--- src/rtl/demux_pkg.sv ---
// demux_pkg
//   Shared definitions for the demux2_4 slice: default word width and
//   per-channel FIFO depth, plus the route-select encodings. The select
//   polarity matches the upstream mux2_4 (sel=1 picks A, sel=0 picks B).
package demux_pkg;

    localparam int DEF_WIDTH = 4;
    localparam int DEF_DEPTH = 4;

    localparam logic CH_A = 1'b1;
    localparam logic CH_B = 1'b0;

endpackage : demux_pkg

--- src/rtl/demux_fifo.sv ---
// demux_fifo
//   Synchronous show-ahead FIFO used for each demux output channel.
//   The head word is visible combinationally while the FIFO is non-empty
//   and reads as zero when empty.
// Ports
//   clk, rst    rising-edge clock, async active-high reset
//   push        write push_data at the next edge (ignored when full)
//   push_data   word to store
//   pop         drop the head word at the next edge (ignored when empty)
//   full        level == DEPTH
//   empty       level == 0
//   level       occupancy, 0..DEPTH
//   head_data   entry at the read pointer, 0 when empty
import demux_pkg::*;

module demux_fifo #(
    parameter int WIDTH = DEF_WIDTH,
    parameter int DEPTH = DEF_DEPTH
) (
    input  logic                           clk,
    input  logic                           rst,
    input  logic                           push,
    input  logic [WIDTH-1:0]               push_data,
    input  logic                           pop,
    output logic                           full,
    output logic                           empty,
    output logic [$clog2(DEPTH+1)-1:0]     level,
    output logic [WIDTH-1:0]               head_data
);

    localparam int PTR_W = $clog2(DEPTH);
    localparam int LVL_W = $clog2(DEPTH+1);

    logic [WIDTH-1:0] mem [DEPTH];
    logic [PTR_W-1:0] wptr;
    logic [PTR_W-1:0] rptr;
    logic             push_en;
    logic             pop_en;

    assign empty = (level == '0);
    assign full  = (level == LVL_W'(DEPTH));

    // Guard here as well so the FIFO is safe on its own, not only behind
    // the steering logic in the top.
    assign push_en = push & ~full;
    assign pop_en  = pop & ~empty;

    // Stale entries are masked by 'empty', so storage needs no reset.
    assign head_data = empty ? '0 : mem[rptr];

    always_ff @(posedge clk) begin
        if (push_en)
            mem[wptr] <= push_data;
    end

    // Pointers are log2(DEPTH) bits wide so they wrap without a compare.
    always_ff @(posedge clk or posedge rst) begin
        if (rst) begin
            wptr  <= '0;
            rptr  <= '0;
            level <= '0;
        end else begin
            if (push_en)
                wptr <= wptr + PTR_W'(1);
            if (pop_en)
                rptr <= rptr + PTR_W'(1);
            case ({push_en, pop_en})
                2'b10:   level <= level + LVL_W'(1);
                2'b01:   level <= level - LVL_W'(1);
                default: level <= level;
            endcase
        end
    end

endmodule : demux_fifo

--- src/rtl/demux2_4.sv ---
// demux2_4
//   Registered 1-to-2 demultiplexer: each input word is steered by in_sel
//   into channel A (sel=1) or channel B (sel=0), each backed by its own
//   show-ahead FIFO so a stalled consumer on one side never loses data or
//   blocks the other side.
// Ports
//   clk, rst                  rising-edge clock, async active-high reset
//   in_data/in_sel/in_valid   input word, route select, valid
//   in_ready                  selected channel has room (combinational)
//   a_data/a_valid/a_ready    channel A head word handshake
//   b_data/b_valid/b_ready    channel B head word handshake
//   a_level/b_level           per-channel occupancy, 0..DEPTH
import demux_pkg::*;

module demux2_4 #(
    parameter int WIDTH = DEF_WIDTH,
    parameter int DEPTH = DEF_DEPTH
) (
    input  logic                           clk,
    input  logic                           rst,
    input  logic [WIDTH-1:0]               in_data,
    input  logic                           in_sel,
    input  logic                           in_valid,
    output logic                           in_ready,
    output logic [WIDTH-1:0]               a_data,
    output logic                           a_valid,
    input  logic                           a_ready,
    output logic [WIDTH-1:0]               b_data,
    output logic                           b_valid,
    input  logic                           b_ready,
    output logic [$clog2(DEPTH+1)-1:0]     a_level,
    output logic [$clog2(DEPTH+1)-1:0]     b_level
);

    logic a_full, a_empty, a_push;
    logic b_full, b_empty, b_push;
    logic sel_a;

    assign sel_a = (in_sel == CH_A);

    // Ready only reflects the selected channel's fullness; a same-cycle pop
    // does not free a slot for the push, keeping this path short.
    assign in_ready = sel_a ? ~a_full : ~b_full;

    assign a_push = in_valid & in_ready &  sel_a;
    assign b_push = in_valid & in_ready & ~sel_a;

    assign a_valid = ~a_empty;
    assign b_valid = ~b_empty;

    demux_fifo #(.WIDTH(WIDTH), .DEPTH(DEPTH)) u_fifo_a (
        .clk       (clk),
        .rst       (rst),
        .push      (a_push),
        .push_data (in_data),
        .pop       (a_ready),
        .full      (a_full),
        .empty     (a_empty),
        .level     (a_level),
        .head_data (a_data)
    );

    demux_fifo #(.WIDTH(WIDTH), .DEPTH(DEPTH)) u_fifo_b (
        .clk       (clk),
        .rst       (rst),
        .push      (b_push),
        .push_data (in_data),
        .pop       (b_ready),
        .full      (b_full),
        .empty     (b_empty),
        .level     (b_level),
        .head_data (b_data)
    );

endmodule : demux2_4

--- config.mk ---
export PLATFORM = asap7
export DESIGN_NAME = demux2_4
export DESIGN_NICKNAME = d
export VERILOG_FILES = /design/src/rtl/demux_pkg.sv /design/src/rtl/demux_fifo.sv /design/src/rtl/demux2_4.sv
export SDC_FILE = /design/constraint.sdc
export NUM_CORES = 1
export LEC_CHECK = 0
export BUFFER_PORTS_ARGS = -buffer_cell BUFx4_ASAP7_75t_R
export CELL_PAD_IN_SITES_DETAIL_PLACEMENT = 1
export CELL_PAD_IN_SITES_GLOBAL_PLACEMENT = 2
export CORE_UTILIZATION = 39
export CORNER = WC
export CTS_CLUSTER_DIAMETER = 8
export CTS_CLUSTER_SIZE = 28
export DETAILED_ROUTE_END_ITERATION = 16
export HOLD_SLACK_MARGIN = 6.0
export MAX_ROUTING_LAYER = M5
export PLACE_DENSITY_LB_ADDON = 0.1
export REMOVE_ABC_BUFFERS = 1
export SYNTH_ARGS = -nofsm -noshare
export SYNTH_HDL_FRONTEND = slang
export SYNTH_SLANG_ARGS = --single-unit
export TNS_END_PERCENT = 50
--- constraint.sdc ---
# times in ps, capacitances in fF
create_clock -name clk -period 490 [get_ports clk]
set_input_delay 122.5 -clock clk [delete_from_list [all_inputs] [get_ports clk]]
set_output_delay 122.5 -clock clk [all_outputs]
set_load 3 [all_outputs]
--- asap7_excerpts/config.mk ---
# Some lines of asap7/config.mk
# The design's config.mk overrides what is set with ?=.
export DONT_USE_CELLS          = *x1p*_ASAP7* *xp*_ASAP7*
export DONT_USE_CELLS          += SDF* ICG*
export IO_PLACER_H             ?= M4
export IO_PLACER_V             ?= M5
export PLACE_DENSITY ?= 0.60
export MIN_ROUTING_LAYER       ?= M2
export MIN_CLK_ROUTING_LAYER   ?= M4
export MAX_ROUTING_LAYER       ?= M7
--- asap7_excerpts/tech.lef ---
# Some lines of asap7/lef/asap7_tech_1x_201209.lef
LAYER M2
  TYPE ROUTING ;
  DIRECTION HORIZONTAL ;
  WIDTH 0.018 ;
  PITCH 0.045 0.036 ;
END M2
LAYER M3
  TYPE ROUTING ;
  DIRECTION VERTICAL ;
  PITCH 0.036 ;
  WIDTH 0.018 ;
END M3
LAYER M4
  TYPE ROUTING ;
  DIRECTION HORIZONTAL ;
  PITCH 0.048 ;
  WIDTH 0.024 ;
END M4
LAYER M5
  TYPE ROUTING ;
  DIRECTION VERTICAL ;
  PITCH 0.048 ;
  WIDTH 0.024 ;
END M5
LAYER M6
  TYPE ROUTING ;
  DIRECTION HORIZONTAL ;
  PITCH 0.064 ;
  WIDTH 0.032 ;
END M6
LAYER M7
  TYPE ROUTING ;
  DIRECTION VERTICAL ;
  PITCH 0.064 ;
  WIDTH 0.032 ;
  TYPE ROUTING ;
  DIRECTION VERTICAL ;
END M7
# Some lines of asap7/lef/asap7sc7p5t_28_R_1x_220121a.lef
SITE asap7sc7p5t
  CLASS CORE ;
  SIZE 0.054 BY 0.270 ;
END asap7sc7p5t
--- asap7_excerpts/setRC.tcl ---
# Some lines of asap7/setRC.tcl
# kohm/um and fF/um, for estimates until the routed wires are extracted.
set_layer_rc -layer M2 -resistance 4.62311E-02 -capacitance 1.84542E-01
set_layer_rc -layer M3 -resistance 3.63251E-02 -capacitance 1.53955E-01
set_layer_rc -layer M4 -resistance 2.03083E-02 -capacitance 1.89434E-01
set_layer_rc -layer M5 -resistance 1.93005E-02 -capacitance 1.71593E-01
set_layer_rc -layer M6 -resistance 1.18619E-02 -capacitance 1.76146E-01
set_layer_rc -layer M7 -resistance 1.25311E-02 -capacitance 1.47030E-01
set_wire_rc -signal -resistance 3.23151E-02 -capacitance 1.73323E-01
set_wire_rc -clock -resistance 5.13971E-02 -capacitance 1.44549E-01
--- asap7_excerpts/cells.lib ---
/* Parts of the Liberty data used for synthesis and timing (excerpt, values as in the source).
   Cells: for some kinds of gate, the type with the most total area after synthesis (run 1). Some
   cells of the worst setup path after synthesis (run 1) are included. Some of that path's arcs have
   their delay table, with only the index points near the path's slews and loads. Of an arc's
   conditions, only those that set its delay on the path are kept. The other tables are samples, cut
   to their first index points. All files have the units and conditions of the first. Everything
   else is left out. */
/* asap7/lib/NLDM/asap7sc7p5t_AO_RVT_SS_nldm_211120.lib.gz */
library (asap7sc7p5t_AO_RVT_SS_nldm_211120) {
  delay_model : table_lookup;
  capacitive_load_unit (1,ff);
  leakage_power_unit : "1pW";
  time_unit : "1ps";
  voltage_unit : "1V";
  nom_temperature : 100;
  nom_voltage : 0.63;
  operating_conditions (PVT_0P63V_100C) {
    process : 1;
    temperature : 100;
    voltage : 0.63;
  }
  cell (AO21x1_ASAP7_75t_R) {
    area : 0.08748;
    leakage_power () {
      value : 1595.57;
    }
    pin (Y) {
      direction : output;
      function : "(A1 * A2) + (B)";
    }
    pin (A1) {
      direction : input;
      capacitance : 0.514506;
      rise_capacitance : 0.514506;
      fall_capacitance : 0.50706;
    }
    pin (A2) {
      direction : input;
      capacitance : 0.528252;
      rise_capacitance : 0.528014;
      fall_capacitance : 0.528252;
    }
    pin (B) {
      direction : input;
      capacitance : 0.529141;
      rise_capacitance : 0.525341;
      fall_capacitance : 0.529141;
    }
  }
}
/* asap7/lib/NLDM/asap7sc7p5t_INVBUF_RVT_SS_nldm_220122.lib.gz */
library (asap7sc7p5t_INVBUF_RVT_SS_nldm_211120) {
  lu_table_template (delay_template_7x7_x1) {
    variable_1 : input_net_transition;
    variable_2 : total_output_net_capacitance;
  }
  cell (BUFx2_ASAP7_75t_R) {
    area : 0.0729;
    pin (Y) {
      direction : output;
      function : "A";
      timing () {
        related_pin : "A";
        timing_sense : positive_unate;
        timing_type : combinational;
        cell_rise (delay_template_7x7_x1) {
          index_1 ("20, 40, 80, 160");
          index_2 ("2.88, 5.76, 11.52");
          values ( \
            "35.1704, 44.8399, 63.53", \
            "41.9959, 51.6744, 70.2806", \
            "52.3365, 62.1418, 80.8792", \
            "66.7068, 76.5867, 95.437" \
          );
        }
      }
    }
    pin (A) {
      direction : input;
      capacitance : 0.5065;
      rise_capacitance : 0.5065;
      fall_capacitance : 0.506375;
    }
  }
}
/* asap7/lib/NLDM/asap7sc7p5t_OA_RVT_SS_nldm_211120.lib.gz */
library (asap7sc7p5t_OA_RVT_SS_nldm_211120) {
  lu_table_template (delay_template_7x7_x1) {
    variable_1 : input_net_transition;
    variable_2 : total_output_net_capacitance;
  }
  power_lut_template (power_template_7x7_x1) {
    variable_1 : input_transition_time;
    variable_2 : total_output_net_capacitance;
  }
  cell (OA211x2_ASAP7_75t_R) {
    area : 0.11664;
    leakage_power () {
      value : 2244.72;
    }
    pin (Y) {
      direction : output;
      function : "(A1 * B * C) + (A2 * B * C)";
      timing () {
        related_pin : "B";
        timing_sense : positive_unate;
        timing_type : combinational;
        when : "(A1 * A2 * C)";
        cell_fall (delay_template_7x7_x1) {
          index_1 ("5, 10, 20, 40");
          index_2 ("1.44, 2.88, 5.76");
          values ( \
            "52.6754, 58.8834, 68.6641", \
            "54.3689, 60.5942, 70.3764", \
            "57.5715, 63.7942, 73.5612", \
            "64.5959, 70.8144, 80.6286" \
          );
        }
      }
      internal_power () {
        related_pin : "C";
        when : "(!A1 * A2 * B)";
        rise_power (power_template_7x7_x1) {
          index_1 ("5, 10, 20");
          index_2 ("1.44, 2.88");
          values ( \
            "0.144204, 0.147983", \
            "0.143526, 0.147316", \
            "0.142332, 0.146423" \
          );
        }
      }
    }
    pin (A1) {
      direction : input;
      capacitance : 0.452518;
      rise_capacitance : 0.450054;
      fall_capacitance : 0.452518;
    }
    pin (A2) {
      direction : input;
      capacitance : 0.481403;
      rise_capacitance : 0.481403;
      fall_capacitance : 0.480953;
    }
    pin (B) {
      direction : input;
      capacitance : 0.364942;
      rise_capacitance : 0.364942;
      fall_capacitance : 0.359935;
    }
    pin (C) {
      direction : input;
      capacitance : 0.375156;
      rise_capacitance : 0.375156;
      fall_capacitance : 0.368269;
    }
  }
  cell (OA21x2_ASAP7_75t_R) {
    area : 0.10206;
    pin (Y) {
      direction : output;
      function : "(A1 * B) + (A2 * B)";
      timing () {
        related_pin : "A2";
        timing_sense : positive_unate;
        timing_type : combinational;
        cell_fall (delay_template_7x7_x1) {
          index_1 ("10, 20, 40");
          index_2 ("2.88, 5.76, 11.52");
          values ( \
            "42.8057, 51.4947, 66.6282", \
            "45.5464, 54.2292, 69.3836", \
            "51.7218, 60.1648, 75.3019" \
          );
        }
      }
    }
    pin (A1) {
      direction : input;
      capacitance : 0.513005;
      rise_capacitance : 0.508331;
      fall_capacitance : 0.513005;
    }
    pin (A2) {
      direction : input;
      capacitance : 0.542924;
      rise_capacitance : 0.542924;
      fall_capacitance : 0.542145;
    }
    pin (B) {
      direction : input;
      capacitance : 0.531608;
      rise_capacitance : 0.531608;
      fall_capacitance : 0.525547;
    }
  }
}
/* asap7/lib/NLDM/asap7sc7p5t_SEQ_RVT_SS_nldm_220123.lib */
library (asap7sc7p5t_SEQ_RVT_SS_nldm_220123) {
  lu_table_template (delay_template_7x7) {
    variable_1 : input_net_transition;
    variable_2 : total_output_net_capacitance;
  }
  power_lut_template (passive_power_template_7x1) {
    variable_1 : input_transition_time;
  }
  cell (DFFASRHQNx1_ASAP7_75t_R) {
    area : 0.37908;
    pin (QN) {
      direction : output;
      function : "IQN";
      timing () {
        related_pin : "CLK";
        timing_sense : non_unate;
        timing_type : rising_edge;
        cell_rise (delay_template_7x7) {
          index_1 ("5, 10");
          index_2 ("0.72, 1.44");
          values ( \
            "75.4111, 83.5419", \
            "77.2531, 85.3986" \
          );
        }
      }
    }
    pin (CLK) {
      direction : input;
      capacitance : 0.433982;
      rise_capacitance : 0.433982;
      fall_capacitance : 0.433396;
    }
    pin (D) {
      direction : input;
      capacitance : 0.527811;
      rise_capacitance : 0.527811;
      fall_capacitance : 0.521693;
    }
    pin (RESETN) {
      direction : input;
      capacitance : 0.704025;
      rise_capacitance : 0.704025;
      fall_capacitance : 0.701066;
    }
    pin (SETN) {
      direction : input;
      capacitance : 1.02641;
      rise_capacitance : 1.02641;
      fall_capacitance : 1.0259;
    }
    ff (IQN,IQNN) {
      clear : "!SETN";
      clocked_on : "CLK";
      next_state : "!D";
      preset : "!RESETN";
    }
  }
  cell (DFFHQNx1_ASAP7_75t_R) {
    area : 0.2916;
    leakage_power () {
      value : 3148.24;
    }
    pin (QN) {
      direction : output;
      function : "IQN";
    }
    pin (CLK) {
      direction : input;
      capacitance : 0.446638;
      rise_capacitance : 0.446567;
      fall_capacitance : 0.446638;
      internal_power () {
        when : "(!D * !QN)";
        fall_power (passive_power_template_7x1) {
          index_1 ("5, 10");
          values ( \
            "0.451302, 0.449199" \
          );
        }
      }
    }
    pin (D) {
      direction : input;
      capacitance : 0.524726;
      rise_capacitance : 0.524726;
      fall_capacitance : 0.518657;
    }
    ff (IQN,IQNN) {
      clocked_on : "CLK";
      next_state : "!D";
    }
  }
}
/* asap7/lib/NLDM/asap7sc7p5t_SIMPLE_RVT_SS_nldm_211120.lib.gz */
library (asap7sc7p5t_SIMPLE_RVT_SS_nldm_211120) {
  lu_table_template (delay_template_7x7_x1) {
    variable_1 : input_net_transition;
    variable_2 : total_output_net_capacitance;
  }
  cell (NAND2x1_ASAP7_75t_R) {
    area : 0.08748;
    leakage_power () {
      value : 1019.9;
    }
    pin (Y) {
      direction : output;
      function : "(!A) + (!B)";
      timing () {
        related_pin : "B";
        timing_sense : negative_unate;
        timing_type : combinational;
        cell_fall (delay_template_7x7_x1) {
          index_1 ("40, 80");
          index_2 ("0.72, 1.44");
          values ( \
            "17.6222, 22.6604", \
            "22.5577, 29.4689" \
          );
        }
      }
    }
    pin (A) {
      direction : input;
      capacitance : 0.924899;
      rise_capacitance : 0.924899;
      fall_capacitance : 0.89242;
    }
    pin (B) {
      direction : input;
      capacitance : 0.924444;
      rise_capacitance : 0.924352;
      fall_capacitance : 0.924444;
    }
  }
}
---- After elaboration in Yosys (flattened, before gate mapping) ----
Memory sizes are Yosys's and may differ from the RTL's.
Index checks and enable logic that the tools add are counted.
operators by class
  equal/unequal tests ..................... 6
  add/sub/neg operators ................... 8
  reduce and logical (&&, ||, !) cells .... 4
  bitwise logic cells ..................... 12
  muxes and demuxes ....................... 9
operators with widths
  kind                                                  count
  one-hot mux 3 bit (2 select lines)                    2
  adder 2 x 1 -> 2 bit (second input constant)          4
  two-way mux 4 bit                                     2
  AND 1 bit                                             7
  adder 3 x 1 -> 3 bit (second input constant)          2
  equality test 3 bit (second input constant)           2
  zero test 3 bit                                       2
  subtractor 3 x 1 -> 3 bit (second input constant)     2
  two-way mux 1 bit                                     5
  NOT 1 bit                                             5
  equality test 2 x 1 -> 1 bit (second input constant)  2
  equality test 2 bit (second input constant)           2
  nonzero test 2 bit                                    2
word-level totals
  memories kept ........................... 2
  RAM bits ................................ 32
  logic and storage cells ................. 47
  register bits ........................... 14
  bits of input ports ..................... 10
  output and inout bits ................... 17
memories
  name          depth  width  rd ports  clocked after memory_dff  wr ports  RTL line          RTL
  u_fifo_a.mem  4      4      1         0                         1         demux_fifo.sv:34  logic [WIDTH-1:0] mem [DEPTH];
  u_fifo_b.mem  4      4      1         0                         1         demux_fifo.sv:34

---- Logic depth before layout (Yosys ltp) ----
Gate-level depths: netlist (run 1).
  depth in word-level cells ............... 8
  mapped depth ............................ 6
  mapped depth without buffers ............ 4

---- By module ----
A second synthesis (run 1) with hierarchy kept.
second synthesis, totals
  cells, all modules ...................... 277
  area, all modules ....................... 35.007 um^2
modules (own cells, without submodules)
  module                 seq. area each (um^2)  instances  cells each  area each (um^2)
  demux_fifo (u_fifo_a)  7.319                  1          134         17.234
  demux_fifo (u_fifo_b)  7.319                  1          134         17.146
  demux2_4               0.000                  1          9           0.627

---- Worst setup path after synthesis (run 1) ----
No wires, ideal clock.
  path type ............................... register -> output
  start ................................... reg u_fifo_a.rptr[1]
  end ..................................... out a_data[2]
  path slack .............................. 75.8 ps
  stages on the path, launching flop included .. 6
  arrival time ............................ 291.7 ps
  cells stage by stage .................... DFFASRHQNx1 BUFx2 BUFx2 NAND2x1 OA211x2 OA21x2
between the ends
  longest elaborated chain between the ends .. 2
RTL lines
  item                    RTL line          RTL
  from (decl)             demux_fifo.sv:36  logic [PTR_W-1:0] rptr;
  from (signal assigned)  demux_fifo.sv:66  rptr <= rptr + PTR_W'(1);
  memory (4 x 4 bit)      --
  two-way mux 4 bit       demux_fifo.sv:49  assign head_data = empty ? '0 : mem[rptr];
  to (decl)               demux2_4.sv:25    output logic [WIDTH-1:0] a_data,
Every way passes these cells.

---- Final worst setup path (run 1) ----
Same ends and word-level chain as after synthesis.

---- Use of the excerpt's cells after synthesis (run 1) ----
instances and area
  cell                           count  total area (um^2)
  DFFHQNx1                       32     9.331
  DFFASRHQNx1                    14     5.307
  OA211x2                        26     3.033
  NAND2x1                        27     2.362
  AO21x1                         24     2.100
  OA21x2                         20     2.041
  BUFx2                          9      0.656
  types not in the excerpt (21)  137    11.824
  all cells                      289    36.654

---- Slew, load and delay along the worst setup path after synthesis (run 1) ----
No wires, ideal clock.
start of the path
  path type ............................... register -> output
  clock arrival at the launching flip-flop .. 0.0 ps
arc by arc
  cell         pins       edges         slew at the input (ps)  load (fF)  cell delay (ps)  arrival at the output (ps)
  DFFASRHQNx1  CLK to QN  rise to rise  0.0                     0.51       71.2             71.2
  BUFx2        A to Y     rise to rise  26.5                    6.98       51.0             122.2
  BUFx2        A to Y     rise to rise  54.9                    5.65       55.2             177.3
  NAND2x1      B to Y     rise to fall  46.1                    0.36       15.7             193.1
  OA211x2      B to Y     fall to fall  17.1                    0.54       52.8             245.8
  OA21x2       A2 to Y    fall to fall  20.0                    3.00       45.9             291.7
at the end point
  arrival time ............................ 291.7 ps
  required time ........................... 367.5 ps
  path slack .............................. 75.8 ps

==> out/results.tsv, run 1 <==
metric	value	unit
total track usage	0.0877	
max cap viols	0	
Num CTS Buffers	5	
Final period util	1.04	
# port buffers	26	
Cell Rows	35	
wire per inst	1.81	microns
synthesized area	36.7	sq um
antenna viol nets, final	0	
failing checks	setup timing	
most common cell after layout, fill and taps aside	INVx1	
routed vias	2565	
status	finished with violations	
DP Worst Slack	70.1	ps
Reg clk slew, reported paths	78	ps
CTS H-tree depth	2	
combinational share of power	0.505	
Hold Vio Cnt, Final	0	
vias in the first global route	2517	
net count reported at finish	340	
CTS root buffer	BUFx2	
WS Path Type	register to primary output	
cell taking the most area after synthesis	DFFHQNx1	
yosys warns	1	
initial cell density of the core	0.401	
Max Fclk	1970	MHz
Die X	11.7	microns
crit path time final	508	ps
Least-Margin Pin Slew	196	ps
Routed WL	725	microns
Synth top area share	0.255	
power density cells	12200	nW/um^2
Die Height	11.7	microns
Yosys cell types	28	
setup violators final	9	
Sw Pwr	183	uW
Synth Instances	289	
flops & latches, synth	46	
first-pass GRT wire length	1190	microns
crit start category	register	
Slew HR	0.389	
DR iter-0 viols	98	
maximum vdd drop	3.49	mV
CTS tree	done	
GR Overflow Total	0	
placed inst area	40.4	sq um
# fillers	625	
cell internal pwr	343	uW
largest net degree at the start of global routing	18	
final instance area	43.1	sq um
Clock Latency Late Sink	87	ps
GP Congestion	0.534	
area grow syn2layout	17.7	%
RSZ-0062 raised after global routing	yes	
WP data required	368	ps
Setup Skew	11.6	ps
Worst Hold Class	input pin to register	
I/O pins	27	
Slew Limit Fails	0	
clock tree sinks	46	
DRC violations left	0	
# hold bufs at CTS	0	
Avg Inst Size Synth	0.127	sq um
top cells by area, synth	DFFHQNx1 (25%), DFFASRHQNx1 (14%), OA211x2 (8.3%), NAND2x1 (6.4%), AO21x1 (5.7%)	
post-synthesis sequential area ratio	0.399	
Placeable Area	91.3	sq um
switching share of power	0.348	
worst path arrival time	386	ps
Lkg Pwr	483	nW
dpl hpwl	516	microns
commonest cells after routing, fill and taps aside	INVx1 (36), DFFHQNx1 (32), NAND2x1 (27), OA211x2 (26), AO21x1 (24)	
Antenna Cells	0	
CP endpoint kind	primary output	
Die Footprint	137	sq um
clk buf depth	2	
share of layout cells above drive strength 1	0.366	
post-route setup slack	-18.1	ps
Detailed Routing Iterations Pass 1	3	
clock group share of total power	0.140	
Vias/cell	6.40	
sequential share of power	0.355	
critical path peak fanout	4	
-- logic make-up (layout without fill, tap and decap cells) --
family,count (synthesis),after routing,synth area share
xor+xnor,5,5,0.0219
compound gates,89,89,0.253
flops,46,46,0.399
buf+inv,64,93,0.109
simple gates,84,84,0.215
other cells,1,14,0.00119
-- what timing repair did --
item	CTS	global route
gates cloned	2	0
pin swaps	6	4
setup endpoints to repair	10	11
resized for setup	21	0
setup buffers	8	0
-- worst max-delay path, stage by stage (launching register included) --
cell and delay (ps):
DFFASRHQNx1 120, BUFx3 46, NAND2x1 13, OA211x2 52, OA21x2 39, BUFx6f 28
-- power by group through the flow --
stage / Sequential [mW] / Combinational, mW / Clock [mW]
6_report: 0.187 / 0.266 / 0.0736
5_1_grt: 0.190 / 0.280 / 0.0770
4_1_cts: 0.188 / 0.268 / 0.0747
3_5_place_dp: 0.192 / 0.246 / 0
3_3_place_gp: 0.192 / 0.245 / 0
2_1_floorplan: 0.207 / 0.171 / 0
-- cell usage after synthesis --
| library cell | n |
|---|---|
| BUFx3 | 9 |
| BUFx4f | 2 |
| INVx3 | 2 |
| INVx2 | 3 |
| TIEHIx1 | 1 |
| OR2x2 | 2 |
| NAND2x1 | 27 |
| XNOR2x2 | 5 |
| OAI21x1 | 3 |
| OA21x2 | 20 |
| OA211x2 | 26 |
| AOI21x1 | 8 |
| NAND2x2 | 1 |
| DFFHQNx1 | 32 |
| AND2x4 | 1 |
| BUFx2 | 9 |
| AND4x1 | 14 |
| DFFASRHQNx1 | 14 |
| OR3x1 | 5 |
| AND2x2 | 1 |
| OR5x1 | 4 |
| OR4x1 | 7 |
| AO21x1 | 24 |
| AND3x1 | 12 |
| AO21x2 | 8 |
| INVx1 | 36 |
| BUFx6f | 3 |
| NOR2x1 | 10 |
-- registers in the layout (all words and copies together) (netlist names) --
| register | count |
|---|---|
| u_fifo_b.level | 3 |
| u_fifo_b.rptr | 2 |
| u_fifo_a.level | 3 |
| u_fifo_a.rptr | 2 |
| u_fifo_b.mem | 16 |
| u_fifo_b.wptr | 2 |
| u_fifo_a.mem | 16 |
| u_fifo_a.wptr | 2 |
-- final timing paths --
path	end	cells after the start	slack, ps	start
setup / recovery	a_data[2]	5	-18	u_fifo_a.rptr[1]
hold / removal	u_fifo_a.mem[3][1]	2	75	in_data[1]
setup reg to reg	u_fifo_b.mem[3][3]	4	112	u_fifo_b.level[0]
hold reg to reg	u_fifo_a.mem[2][0]	2	95	u_fifo_a.mem[2][0]
max in group asynchronous	u_fifo_b.wptr[0]	2	356	rst
min in group asynchronous	u_fifo_a.level[1]	2	82	rst
-- final cells by class --
type | instances | area [sq um] | share of cell area
clock buffer | 7 | 1.24 | 0.0287
clock inverter | 1 | 0.321 | 0.00743
inverter | 41 | 1.90 | 0.0439
multi-input combinational | 178 | 18.0 | 0.416
sequential | 46 | 14.6 | 0.339
tap | 70 | 2.04 | 0.0473
tie | 14 | 0.612 | 0.0142
timing repair buffer | 44 | 4.43 | 0.103
-- stage by stage --
| stage | power, mW | utilization | instances | hold slack [ps] | TNS [ps] |
|---|---|---|---|---|---|
| floorplan | 0.378 | - | 279 | 94.6 | 0 |
| global placement | 0.437 | 0.442 | 383 | 97.5 | 0 |
| detailed placement | 0.438 | 0.442 | 383 | 98.4 | 0 |
| CTS | 0.530 | 0.472 | 401 | 72.5 | -139 |
| global route | 0.548 | 0.472 | 401 | 67.9 | -252 |
| finish | 0.527 | 0.472 | 401 | 75.1 | -108 |
-- metal layers --
metal	vias up	part of all wire	global-route usage	wire length (microns)
M1	1055	-	-	-
M2	1423	0.45	0.157	325
M3	67	0.49	0.137	353
M4	20	0.037	0.0153	27
M5	0	0.026	0.0173	19
M6	0	0	-	0
M7	-	0	-	0
Power figures use the tool's default switching activity.
==> run 2: changes to the inputs <==
--- a/config.mk
+++ b/config.mk
@@ -17,6 +17,7 @@
 export MAX_ROUTING_LAYER = M5
 export PLACE_DENSITY_LB_ADDON = 0.1
 export REMOVE_ABC_BUFFERS = 1
+export SKIP_LAST_GASP = 1
 export SYNTH_ARGS = -nofsm -noshare
 export SYNTH_HDL_FRONTEND = slang
 export SYNTH_SLANG_ARGS = --single-unit
==> constraint.sdc (replaced) <==
# times in ps, capacitances in fF
create_clock -name clk -period 490 [get_ports clk]
set_input_delay 122.5 -clock clk [delete_from_list [all_inputs] [get_ports clk]]
set_output_delay 122.5 -clock clk [all_outputs]
set_load 2 [all_outputs]
==> out/results.tsv, run 2 (synthesis gave the netlist of run 1 again) <==
metric	value	unit	change
Max Fclk	1970	MHz	+0.23%
worst path arrival time	384	ps	about the same
WP data required	368	ps	about the same
Detailed Routing Iterations Pass 1	3		unchanged
initial cell density of the core	0.401		unchanged
I/O pins	27		unchanged
crit path time final	507	ps	-1.15 ps
total track usage	0.0892		+0.00156
Hold Crit Depth	2		unchanged
flop2flop setup slack	94	ps	-18 ps
biggest regs	u_fifo_a.mem x16, u_fifo_b.mem x16		
Reg clk slew, reported paths	75	ps	-3 ps
Clock Latency Late Sink	85	ps	-2 ps
post-route setup slack	-16.9	ps	+1.15 ps
maximum vdd drop	3.21	mV	-8.1%
critical path peak fanout	4		unchanged
CTS tree	done		
Routed WL	740	microns	+2.1%
post-route insts no fill	404		+0.75%
commonest cells after routing, fill and taps aside	INVx1 (36), DFFHQNx1 (32), NAND2x1 (27), OA211x2 (26), AO21x1 (24)		
DP Cell Count	383		unchanged
vias in the first global route	2495		-0.87%
# port buffers	26		unchanged
Hold Path Sink	u_fifo_a.mem[1][2]		
power density cells	12100	nW/um^2	-0.51%
CP endpoint kind	primary output		
DRC violations left	0		unchanged
DR iter-0 viols	55		-44%
wire per inst	1.83	microns	+1.3%
Die Footprint	137	sq um	unchanged
max cap viols	0		unchanged
M3 Use GR	0.142		+0.00517
worst reg2reg path endpoint	u_fifo_b.mem[3][3]		
clk buf depth	2		unchanged
total power	529	uW	+0.44%
# hold bufs at CTS	0		unchanged
most common cell after layout, fill and taps aside	INVx1		
Lkg Pwr	492	nW	+1.9%
Setup Skew	7.71	ps	-3.85 ps
Hold Vio Cnt, Final	0		unchanged
clock tree sinks	46		unchanged
reg-to-reg startpoint	u_fifo_b.level[2]		
failing checks	setup timing		
share of layout cells above drive strength 1	0.374		+0.00869
Vias/cell	6.54		+2.3%
setup violators final	8		-1
setup_tns	-113	ps	-5.46 ps
WS Path Type	register to primary output		
GR Overflow Total	0		unchanged
dpl hpwl	517	microns	+0.16%
Least-Margin Pin Slew	209	ps	+13.0 ps
Slew Limit Fails	0		unchanged
GP Congestion	0.557		+4.4%
Placeable Area	91.3	sq um	unchanged
largest net degree at the start of global routing	17		-1
CTS H-tree depth	2		unchanged
M4 usage	0.0176		+0.00235
crit start category	register		
busiest grt layer	M2		
Antenna Cells	0		unchanged
first-pass GRT wire length	1220	microns	+1.9%
R2R cell count	4		unchanged
CTS root buffer	BUFx2		
RSZ-0062 raised after global routing	yes		
Num CTS Buffers	5		unchanged
Die Height	11.7	microns	unchanged
antenna viol nets, final	0		unchanged
routed vias	2644		+3.1%
Die X	11.7	microns	unchanged
status	finished with violations		
Worst Min Path Start	in_data[2]		
Worst Hold Class	input pin to register		
Final period util	1.03		-0.00235
net count reported at finish	343		+0.88%
Cell Rows	35		unchanged
M2 Usage GRT	0.155		-0.00268
Layout Utilization	0.477		+0.00447
area grow syn2layout	18.8	%	
Slew HR	0.348		-0.0406
## run 2: cell count changes in the layout (fill, tap and decap cells not counted), sizes merged
cell  before  now
BUF       51   54
## run 2: where the power goes
group / switching [mW] / leakage (nW) / internal, mW
Combinational: 0.120 / 335 / 0.148
Sequential: 0.0289 / 131 / 0.159
Clock: 0.0315 / 26.4 / 0.0418
## run 2: worst max-delay path by stage
stage | from | to | slack [ps]
2_1_floorplan | u_fifo_a.rptr[1] | a_data[0] | 80
3_3_place_gp | u_fifo_b.level[1] | b_data[1] | 73
3_5_place_dp | in_sel | u_fifo_b.mem[3][3] | 73
4_1_cts | u_fifo_b.rptr[1] | b_data[3] | -17
5_1_grt | u_fifo_a.rptr[1] | a_data[1] | -35
6_report | u_fifo_b.rptr[1] | b_data[3] | -17
## run 2: per-layer routing
layer	up-vias	wire length (microns)
M5	0	20
M2	1466	313
M7	-	0
M4	20	34
M6	0	0
M3	97	371
M1	1061	-
## run 2: metrics by stage
| step | hold slack (ps) | area, sq um | setup slack [ps] |
|---|---|---|---|
| 3_5_place_dp | 97.8 | 40.4 | 73.1 |
| 2_1_floorplan | 94.6 | 35.1 | 80.5 |
| 3_3_place_gp | 97.2 | 40.4 | 72.9 |
| 5_1_grt | 68.3 | 43.6 | -34.8 |
| 6_report | 77.2 | 43.6 | -16.9 |
| 4_1_cts | 74.1 | 43.5 | -17.4 |
## run 2: final cells by class
cell class              count  area, sq um
multi-input cells         178         18.0
inverters                  41         1.90
well taps                  70         2.04
clock buffers               7         1.24
fillers                   603         47.8
repair buffers             47         4.78
clock inverters             1        0.321
flip-flops and latches     46         14.6
tie cells                  14        0.612
## run 2: what timing repair did
item | 4_1_cts | 5_1_grt
cloned | 4 | 0
setup endpoints to repair | 10 | 12
gates resized for setup | 26 | 2
pin swaps | 10 | 6
setup buffers | 9 | 0
## run 2: critical path, stage by stage (launching register included)
cell and delay [ps]:
DFFASRHQNx1 119, BUFx3 46, NAND2x1 14, OA211x2 53
OA21x2 40, BUFx6f 27
==> run 3: changes to the inputs <==
--- a/config.mk
+++ b/config.mk
@@ -7,8 +7,8 @@
 export LEC_CHECK = 0
 export BUFFER_PORTS_ARGS = -buffer_cell BUFx4_ASAP7_75t_R
 export CELL_PAD_IN_SITES_DETAIL_PLACEMENT = 1
-export CELL_PAD_IN_SITES_GLOBAL_PLACEMENT = 2
-export CORE_UTILIZATION = 39
+export CELL_PAD_IN_SITES_GLOBAL_PLACEMENT = 1
+export CORE_UTILIZATION = 47
 export CORNER = WC
 export CTS_CLUSTER_DIAMETER = 8
 export CTS_CLUSTER_SIZE = 28
==> out/results.tsv, run 3 (synthesis gave the netlist of run 1 again) <==
metric	value	unit	change
clock tree sinks	46		unchanged
Worst Hold Class	input pin to register		
Clock Latency Late Sink	87	ps	+2 ps
Final period util	1.03		-0.00306
clk buf depth	2		unchanged
power density cells	12000	nW/um^2	-1.3%
status	finished with violations		
Hold Path Sink	u_fifo_a.rptr[0]		
Routed WL	719	microns	-2.8%
I/O pins	27		unchanged
reg-to-reg startpoint	u_fifo_b.level[0]		
Die X	10.8	microns	-7.4%
crit path time final	505	ps	-1.50 ps
GR Overflow Total	0		unchanged
most common cell after layout, fill and taps aside	INVx1		
Vias/cell	6.53		-0.30%
# fillers	552		-8.5%
commonest cells after routing, fill and taps aside	INVx1 (36), DFFHQNx1 (32), OA211x2 (26), NAND2x1 (26), AO21x1 (24)		
crit path launch	u_fifo_a.rptr[1]		
antenna viol nets, final	0		unchanged
Lkg Pwr	487	nW	-1.0%
Die Height	10.8	microns	-7.4%
Hold Vio Cnt, Final	0		unchanged
CP cell instances	BUFx3, NAND2x1, OA211x2, OA21x2, BUFx6f		
Setup Skew	10.2	ps	+2.49 ps
CTS H-tree depth	2		unchanged
CTS root buffer	BUFx2		
WP data required	368	ps	about the same
total track usage	0.0976		+0.00839
WS Path Type	register to primary output		
switching share of power	0.350		+0.00923
Worst Min Path Start	a_ready		
CTS tree	done		
Detailed Routing Iterations Pass 1	3		unchanged
first-pass GRT wire length	1170	microns	-3.9%
RSZ-0062 raised after global routing	yes		
largest net degree at the start of global routing	18		+1
R2R cell count	5		+1
crit start category	register		
Buf/Inv on CP	2		unchanged
Antenna Cells	0		unchanged
Sw Pwr	181	uW	+0.12%
maximum vdd drop	2.95	mV	-7.9%
Num CTS Buffers	5		unchanged
area grow syn2layout	17.4	%	
routed vias	2610		-1.3%
post-route setup slack	-15.4	ps	+1.50 ps
Max Fclk	1980	MHz	+0.30%
# port buffers	26		unchanged
wire per inst	1.80	microns	-1.9%
worst reg2reg path endpoint	u_fifo_b.mem[3][0]		
Worst path max stage delay	119	ps	about the same
initial cell density of the core	0.482		+0.0807
net count reported at finish	345		+0.58%
setup_tns	-108	ps	+5.74 ps
combinational share of power	0.521		+0.014
failing checks	setup timing		
Die Footprint	117	sq um	-14%
DRC violations left	0		unchanged
sequential share of power	0.365		+0.010
dpl hpwl	516	microns	-0.19%
max cap viols	0		unchanged
Slew HR	0.394		+0.0465
flop2flop setup slack	94	ps	about the same
CP endpoint kind	primary output		
share of layout cells above drive strength 1	0.381		+0.00670
Layout Utilization	0.566		+0.0890
Least-Margin Pin Slew	194	ps	-14.9 ps
DR iter-0 viols	48		-13%
CP max-delay cell	DFFASRHQNx1		
Worst path top cell family by delay	flip-flops		
clock group share of total power	0.113		-0.025
biggest regs	u_fifo_a.mem x16, u_fifo_b.mem x16		
setup violators final	8		unchanged
cell internal pwr	335	uW	-3.9%
Cell Rows	32		-8.6%
worst path arrival time	383	ps	-2 ps
Hold Crit Depth	3		+1
critical path peak fanout	4		unchanged
Reg clk slew, reported paths	77	ps	+2 ps
Slew Limit Fails	0		unchanged
vias in the first global route	2433		-2.5%
Placeable Area	76.0	sq um	-17%
GP Congestion	0.556		-0.14%
[run 3: what timing repair did]
action / in CTS / in global routing
gates resized for setup: 16 / 13
cloned: 2 / 2
setup buffers: 8 / 3
endpoints found under the setup margin: 11 / 9
hold buffers: 0 / 0
pin swaps: 3 / 7
endpoints found under the hold margin: 0 / 0
[run 3: worst max-delay path by stage]
stage,endpoint,slack (ps),cells past startpoint
after floorplan,a_data[0],80,3
after global placement,b_data[3],69,5
after detailed placement,b_data[3],62,5
after CTS,a_data[0],-17,5
after global routing,a_data[1],-29,5
final,a_data[0],-15,5
[run 3: layout make-up]
type                    count  area [sq um]  area share
clock buffers               6         0.802      0.0186
clock inverters             2         0.219     0.00508
inverters                  41          1.90      0.0441
multi-input cells         178          18.1       0.420
flip-flops and latches     46          14.6       0.340
well taps                  64          1.87      0.0434
tie cells                  14         0.612      0.0142
repair buffers             49          4.91       0.114
[run 3: through the flow]
step	cells	cell area, sq um	setup WS [ps]	hold slack [ps]	power (mW)
after global routing	400	43.0	-29.3	67.3	0.537
after detailed placement	377	40.2	62.2	97.8	0.432
after CTS	395	42.3	-17.3	73.8	0.506
final	400	43.0	-15.4	75.6	0.516
after floorplan	279	35.1	80.5	94.6	0.371
after global placement	377	40.2	68.7	97.3	0.429
[run 3: power by group through the flow]
stage / Combinational [mW] / Clock (mW) / Sequential, mW
2_1_floorplan: 0.164 / 0 / 0.207
3_5_place_dp: 0.238 / 0 / 0.194
4_1_cts: 0.259 / 0.0594 / 0.188
6_report: 0.269 / 0.0585 / 0.188
5_1_grt: 0.283 / 0.0620 / 0.191
3_3_place_gp: 0.235 / 0 / 0.194
[run 3: metal layers]
metal,wire [microns],track usage
M2,291,0.174
M3,366,0.151
M4,40,0.0171
M5,20,0.0226
M6,0,-
M7,0,-
[run 3: worst min-delay path: stages]
cell	delay, ps
BUFx4	41
AOI21x1	19
NOR2x1	18
